<file path="src/rtl/pipeline_pkg.sv">
// Shared pipeline definitions for the forwarding/hazard logic.
//   AW        : register address width (slot record dest width)
//   AVAIL_W   : width of the slot "avail" field (min forwardable slot index)
//   FWD_*     : operand select encoding seen by the EX operand muxes
//   slot_t    : one in-flight register write tracked after ID
package pipeline_pkg;
  localparam int AW      = 5;
  localparam int AVAIL_W = 4;

  localparam int FWD_RF  = 0;  // operand comes from the register file
  localparam int FWD_MEM = 1;  // result held in slot 1 (EX/MEM)
  localparam int FWD_WB  = 2;  // result held in slot 2 (MEM/WB)

  typedef struct packed {
    logic               valid;
    logic [AW-1:0]      dest;
    logic [AVAIL_W-1:0] avail;
  } slot_t;
endpackage

</file>
<file path="src/rtl/fwd_match_prio.sv">
// Youngest-match priority encoder for one source operand.
//   slots    : forwardable slots 0..DEPTH-2 (slot 0 = EX)
//   src      : source register read by ID
//   useSrc   : ID actually reads src
//   hit      : some slot writes src
//   idx      : slot index of the youngest such write
//   notReady : youngest writer will not be forwardable when ID reaches EX
module fwd_match_prio
  import pipeline_pkg::*;
#(
  parameter int DEPTH = 3,
  parameter int SEL_W = 2
) (
  input  slot_t [DEPTH-2:0]  slots,
  input  logic  [AW-1:0]     src,
  input  logic               useSrc,
  output logic               hit,
  output logic  [SEL_W-1:0]  idx,
  output logic               notReady
);
  logic [DEPTH-2:0] laneHit;

  for (genvar k = 0; k < DEPTH - 1; k++) begin : gLane
    assign laneHit[k] = slots[k].valid && (slots[k].dest == src) &&
                        (src != '0) && useSrc;
  end

  // Scan oldest to youngest so the lowest matching slot overwrites the rest;
  // readiness is judged on that youngest writer only.
  always_comb begin
    hit      = 1'b0;
    idx      = '0;
    notReady = 1'b0;
    for (int k = DEPTH - 2; k >= 0; k--) begin
      if (laneHit[k]) begin
        hit      = 1'b1;
        idx      = SEL_W'(k);
        notReady = (k + 1) < int'(slots[k].avail);
      end
    end
  end
endmodule

</file>
<file path="src/rtl/fwd_hazard_unit.sv">
// Forwarding and hazard unit.
//   clk, reset           : clock, async active-high reset
//   id_*                 : decoded ID-stage instruction
//   flush                : kill the ID instruction
//   stall                : hold PC/IF-ID, bubble into EX (combinational)
//   fwd_a, fwd_b         : registered EX operand selects (0 = RF, k = slot k)
//   stall_cnt            : saturating count of stall cycles
module fwd_hazard_unit #(
  parameter int AW       = pipeline_pkg::AW,
  parameter int DEPTH    = 3,
  parameter int LOAD_LAT = 1,
  parameter int SEL_W    = 2,
  parameter int CNT_W    = 16
) (
  input  logic             clk,
  input  logic             reset,
  input  logic             id_valid,
  input  logic [AW-1:0]    id_rs,
  input  logic [AW-1:0]    id_rt,
  input  logic             id_use_rs,
  input  logic             id_use_rt,
  input  logic [AW-1:0]    id_rd,
  input  logic             id_we,
  input  logic             id_is_load,
  input  logic             flush,
  output logic             stall,
  output logic [SEL_W-1:0] fwd_a,
  output logic [SEL_W-1:0] fwd_b,
  output logic [CNT_W-1:0] stall_cnt
);
  import pipeline_pkg::*;

  // The WB slot (DEPTH-1) is not stored: a writer there is visible through the
  // write-before-read register file, so it resolves to select 0 exactly like
  // no match at all.
  localparam int NS = DEPTH - 1;

  slot_t [NS-1:0]   slots;
  slot_t            issueSlot;
  logic             issue;
  logic             hitA, hitB, nrA, nrB;
  logic [SEL_W-1:0] idxA, idxB;

  fwd_match_prio #(.DEPTH(DEPTH), .SEL_W(SEL_W)) uMatchA (
    .slots(slots), .src(id_rs), .useSrc(id_use_rs),
    .hit(hitA), .idx(idxA), .notReady(nrA)
  );

  fwd_match_prio #(.DEPTH(DEPTH), .SEL_W(SEL_W)) uMatchB (
    .slots(slots), .src(id_rt), .useSrc(id_use_rt),
    .hit(hitB), .idx(idxB), .notReady(nrB)
  );

  assign stall = id_valid & ~flush & (nrA | nrB);
  assign issue = id_valid & id_we & ~stall & ~flush & (id_rd != '0);

  always_comb begin
    issueSlot       = '0;
    issueSlot.valid = issue;
    issueSlot.dest  = id_rd;
    issueSlot.avail = id_is_load ? AVAIL_W'(1 + LOAD_LAT) : AVAIL_W'(1);
  end

  // Tracker shifts every edge, stalled or not; a stall shows up as a bubble.
  always_ff @(posedge clk or posedge reset) begin
    if (reset) begin
      slots <= '0;
    end else begin
      slots[0] <= issueSlot;
      for (int k = 1; k < NS; k++) slots[k] <= slots[k-1];
    end
  end

  always_ff @(posedge clk or posedge reset) begin
    if (reset) begin
      fwd_a <= SEL_W'(FWD_RF);
      fwd_b <= SEL_W'(FWD_RF);
    end else if (stall || flush || !id_valid) begin
      fwd_a <= SEL_W'(FWD_RF);
      fwd_b <= SEL_W'(FWD_RF);
    end else begin
      fwd_a <= hitA ? idxA + SEL_W'(1) : SEL_W'(FWD_RF);
      fwd_b <= hitB ? idxB + SEL_W'(1) : SEL_W'(FWD_RF);
    end
  end

  always_ff @(posedge clk or posedge reset) begin
    if (reset)                          stall_cnt <= '0;
    else if (stall && stall_cnt != '1)  stall_cnt <= stall_cnt + CNT_W'(1);
  end
endmodule
</file>
<file path="config.mk">
export PLATFORM = asap7
export DESIGN_NAME = fwd_hazard_unit
export DESIGN_NICKNAME = d
export VERILOG_FILES = /design/src/rtl/pipeline_pkg.sv /design/src/rtl/fwd_match_prio.sv /design/src/rtl/fwd_hazard_unit.sv
export SDC_FILE = /design/constraint.sdc
export NUM_CORES = 1
export LEC_CHECK = 0
export ABC_AREA = 1
export BUFFER_PORTS_ARGS = -buffer_cell BUFx3_ASAP7_75t_R
export CAP_MARGIN = 20
export CORE_MARGIN = 1
export CORE_UTILIZATION = 52
export CORNER = TC
export DETAILED_ROUTE_END_ITERATION = 10
export HOLD_SLACK_MARGIN = 8.0
export PLACE_DENSITY = 0.85
export REMOVE_ABC_BUFFERS = 1
export SYNTH_ARGS = -nofsm -noshare
export SYNTH_HDL_FRONTEND = slang
export SYNTH_SLANG_ARGS = --single-unit
export TNS_END_PERCENT = 20
</file>
<file path="constraint.sdc">
# times in ps, capacitances in fF
create_clock -name clk -period 310 [get_ports clk]
set_input_delay 62 -clock clk [delete_from_list [all_inputs] [get_ports clk]]
set_output_delay 62 -clock clk [all_outputs]
set_load 10 [all_outputs]
</file>
## After elaboration in Yosys (flattened, before gate mapping)

Cells that the tools add are included.

- Add/subtract/negate cells: 3
- Magnitude comparators: 2
- Equal/unequal tests: 5
- Mux-type cells: 17
- Bitwise logic cells: 9
- Reductions and logical operators: 19

Operators by type and width:

| cell | number |
|---|---|
| $eq 5x5->1 | 4 |
| $add 16x1->16 const B | 1 |
| $ne 16x16->1 const B | 1 |
| $reduce_bool 5->1 | 3 |
| $logic_and 1x1->1 | 13 |
| $mux 1 | 12 |
| $mux 2 | 5 |
| $and 1x1->1 | 6 |
| $add 2x1->2 const B | 2 |
| $logic_or 1x1->1 | 2 |
| $lt 1x2->1 const A | 1 |
| $lt 2x2->1 const A | 1 |
| $not 1->1 | 2 |
| $logic_not 1->1 | 1 |
| $or 1x1->1 | 1 |

- Register bits after elaboration: 36
- Output and inout bits: 21
- Word-level logic and storage cells: 64

## Logic depth before layout (Yosys ltp)

- Word-level depth: 12
- Gate-level depth with buffers: 12
- Gate-level depth less buffers: 11

## By module

From an unflattened synthesis, not the netlist that was laid out.

- Cell total of the unflattened synthesis: 294
- Area total of the unflattened synthesis: 39.220 um^2

By module, submodules not included:

| module | times used | cells each | area each (um^2) | seq. area each (um^2) |
|---|---|---|---|---|
| fwd_hazard_unit | 1 | 184 | 27.410 | 13.647 |
| fwd_match_prio | 2 | 55 | 5.905 | 0.000 |

## Least setup slack after synthesis

Ideal clock, no wire load.

- Path kind: register to output
- Start point: register, netlist name slots[4]
- End point: output port stall
- Data arrival time: 285.3 ps
- Required time: 248.0 ps
- Path slack: -37.3 ps
- Cell stages (with the launch flop): 9
- Buffers on the path: 1
- Cells stage by stage: DFFASRHQNx1 > XOR2x2 > NAND2x1 > NOR2x2 > NAND2x2 > NOR2x1 > AOI21x1 > AOI21x1 > BUFx12f

- Cells in the longest elaborated chain, start to end: 7
- Elaborated cells between the ends (all ways): 12
- Classes of those cells: 2 x eq/ne; 2 x mux; 2 x bitwise; 6 x reduce/logical

Ends and longest elaborated chain:

| item | line | text |
|---|---|---|
| $eq 5x5->1 | fwd_match_prio.sv:24 | `assign laneHit[k] = slots[k].valid && (slots[k].dest == src) &&` |
| $logic_and 1x1->1 (2 in a row) | fwd_match_prio.sv:24 |  |
| $logic_and 1x1->1 | fwd_match_prio.sv:25 | `(src != '0) && useSrc;` |
| $mux 1 | fwd_match_prio.sv:35 | `if (laneHit[k]) begin` |
| $or 1x1->1 (*) | fwd_hazard_unit.sv:54 | `assign stall = id_valid & ~flush & (nrA \| nrB);` |
| $and 1x1->1 (*) | fwd_hazard_unit.sv:54 |  |
| to (decl) | fwd_hazard_unit.sv:26 | `output logic stall,` |

Every way passes the cells marked *; elsewhere a longest branch is shown, timed or not.

## Worst setup path in the final report

- Start point: register, netlist name slots[6]
- End point: output port stall

- Cells in the longest elaborated chain, start to end: 7
- Elaborated cells between the ends (all ways): 12
- Classes of those cells: 2 x eq/ne; 2 x mux; 2 x bitwise; 6 x reduce/logical

Ends and longest elaborated chain:

| item | line |
|---|---|
| $eq 5x5->1 | fwd_match_prio.sv:24 |
| $logic_and 1x1->1 (2 in a row) | fwd_match_prio.sv:24 |
| $logic_and 1x1->1 | fwd_match_prio.sv:25 |
| $mux 1 | fwd_match_prio.sv:35 |
| $or 1x1->1 (*) | fwd_hazard_unit.sv:54 |
| $and 1x1->1 (*) | fwd_hazard_unit.sv:54 |

Marked as above.

==> results.yml <==
drt:
  ant_nets: 0
  wl_m2_um: 250
  dr_wl_m3_um: 372
  via_per_inst: 5.65
  dr_total_vias: 2580
  wire_per_inst_um: 1.54
  drt_iter0_drc: 18
  drc: 0
  drt_wl_total_um: 702
  m4_length_um: 55
  dr.pass1.iters: 2
die:
  die_w_um: 10.6
  die_y_um: 10.6
  io_pins: 44
  dieArea_um2: 111
  num_rows: 31
  core_area_um2: 71.0
  start_util: 0.536
final_layout:
  nets: 418
  final_cell_mix: "BUFx3, NOR2x1, INVx1"
  diodes: 0
  layout_commonest_cell: "BUFx3"
  syn2layout_area_growth_pct: 29.0
  drive_gt1_frac: 0.372
logic_synthesis:
  synth_seq_area_share: 0.359
  ys_seq_elements: 36
  avgSynthCellArea_um2: 0.138
  syn_area_um2: 38.0
  ys_types: 30
  yosys_warnings: 1
  netlist_instances: 276
setup_path:
  crit_type: "register to output pin"
  end_kind: "output pin"
  startpoint_type: "register"
  cp_max_fo: 3
  r2r_slack_ps: -3
  critPathArrivalTime_ps: 303
  cp.required_ps: 248
timing:
  timing.fmax_mhz: 2740
  layout_setup_ws_ps: -55.2
  fin_tns_setup_ps: -76.2
  period_share: 1.18
  worstMarginPinSlew_ps: 110
  fin_skew_ps: 5.09
  hold_slack_ps: 21.9
  setup_viol: 13
  slew_violations: 0
  max_slew_margin: 0.655
  rsz0062_at_grt: "true"
  finalHoldViolCount: 0
  min_period_ps: 365
run_status:
  violations: "negative setup slack"
  status: "finished with violations"
power:
  vdd_drop_max_mv: 1.84
  combPwrFrac: 0.298
  power.switching_w: 0.0000960
  p_leak_nw: 41.4
  intPower_w: 0.000172
  p_per_area_nw_per_um2: 5460
  clockPowerShare: 0.307
  switching_share: 0.358
  p_seq_frac: 0.395
run:
  cap_violations: 0
placed_design:
  port_buffers: 43
  hpwl_um: 529
  gp_congestion: 0.551
  pre_cts_ws_ps: -8.87
global_route:
  grt_max_degree: 37
  grt_pass1_wl_um: 1150
  grt_pass1_vias: 2602
  grt_overflow: 0
  grt_util_all_layers: 0.0794
clock_network:
  clk_path_buf_depth: 2
  cts.sinks: 36
  h-tree-depth: 2
  cts_tree: "built"
  insertion_delay_ps: 53
  cts_buffers: 5
  cts_root_buffer: "BUFx2"
  path_clk_slew_ps: 32
min_path:
  hp-class: "input pin to register"
-- sequential cells by signal, indices dropped and copies added, names as in the netlist --
register,count
slots,16
fwd_b,2
fwd_a,2
stall_cnt,16
-- timing repair --
item                                    in CTS  in global routing
setup buffers                                6                  2
endpoints found under the setup margin      16                 17
pin swaps                                    5                  4
gates cloned                                 1                  0
hold buffers                                 6                  0
gates resized for setup                      8                  7
endpoints found under the hold margin        6                  0
-- cell usage after synthesis (all sizes together) --
library cell  number  area, um2
NOR2              55       5.39
OR2                4      0.350
XNOR2              2      0.335
AO21               1     0.0875
AND4               5      0.510
AOI22              1      0.146
OR4                4      0.408
NAND3              8       1.28
XOR2              17       2.76
BUF                7       1.01
TIEHI              1     0.0437
DFFASRHQN         36       13.6
OAI21              8      0.933
NOR3              13       2.08
OR3                2      0.190
AND3               3      0.262
NAND2             33       3.24
AND2               7      0.612
OA21               1      0.102
AOI21             22       2.57
INV               46       2.07
-- area by class of cell --
type | count | area, um2
Clock buffer | 7 | 0.714
Fill cell | 366 | 21.9
Inverter | 46 | 2.10
Multi-Input combinational cell | 186 | 21.6
Sequential cell | 36 | 13.6
Tap cell | 62 | 1.81
Tie cell | 36 | 1.57
Timing Repair Buffer | 84 | 7.58
-- power groups by stage --
stage | Combinational [W] | Sequential, W | Clock [W]
2_1_floorplan | 0.0000526 | 0.000110 | 0
3_3_place_gp | 0.0000749 | 0.000109 | 0
3_5_place_dp | 0.0000757 | 0.000109 | 0
4_1_cts | 0.0000781 | 0.000106 | 0.0000833
5_1_grt | 0.0000833 | 0.000106 | 0.0000864
6_report | 0.0000798 | 0.000106 | 0.0000823
-- routing by layer --
layer	share of wire	global-route usage
M2	0.36	0.166
M3	0.53	0.174
M4	0.078	0.0230
M5	0.033	0.0217
M6	0	0
M7	0	0
-- critical path, cell delays in order (launching register included) --
cell and delay, ps:
DFFASRHQNx1 77, XOR2x2 37, NAND2x1 14, NOR2x1 19, NAND2x2 22, NOR2x1 16, AOI21x1 20, AOI21x1 16
BUFx6f 26
-- path summary, 6_finish.rpt --
path | start | to | depth (start not counted)
worst max-delay path | slots[6] | stall | 8
worst min-delay path | id_is_load | slots[1] | 2
worst max register to register | slots[14] | stall_cnt[13] | 11
worst min register to register | slots[0] | slots[10] | 1
max in group asynchronous | reset | slots[9] | 3
min in group asynchronous | reset | slots[15] | 3
-- stage by stage --
step	cells	power, W	util	instance area [um2]
finish	457	0.000268	0.691	49.0
CTS	455	0.000267	0.685	48.6
floorplan	304	0.000162	-	38.5
detailed placement	436	0.000185	0.657	46.6
global route	457	0.000276	0.691	49.0
global placement	436	0.000184	0.657	46.6
-- cell families after synthesis --
| kind of cell | synth area share |
|---|---|
| AOI/OAI and AO/OA | 0.101 |
| and+or+nand+nor | 0.377 |
| xor gates and xnor gates | 0.0813 |
| other | 0.00115 |
| buffers and inverters | 0.0809 |
| DFF | 0.359 |
No activity file was read; power rests on OpenSTA's default activity.
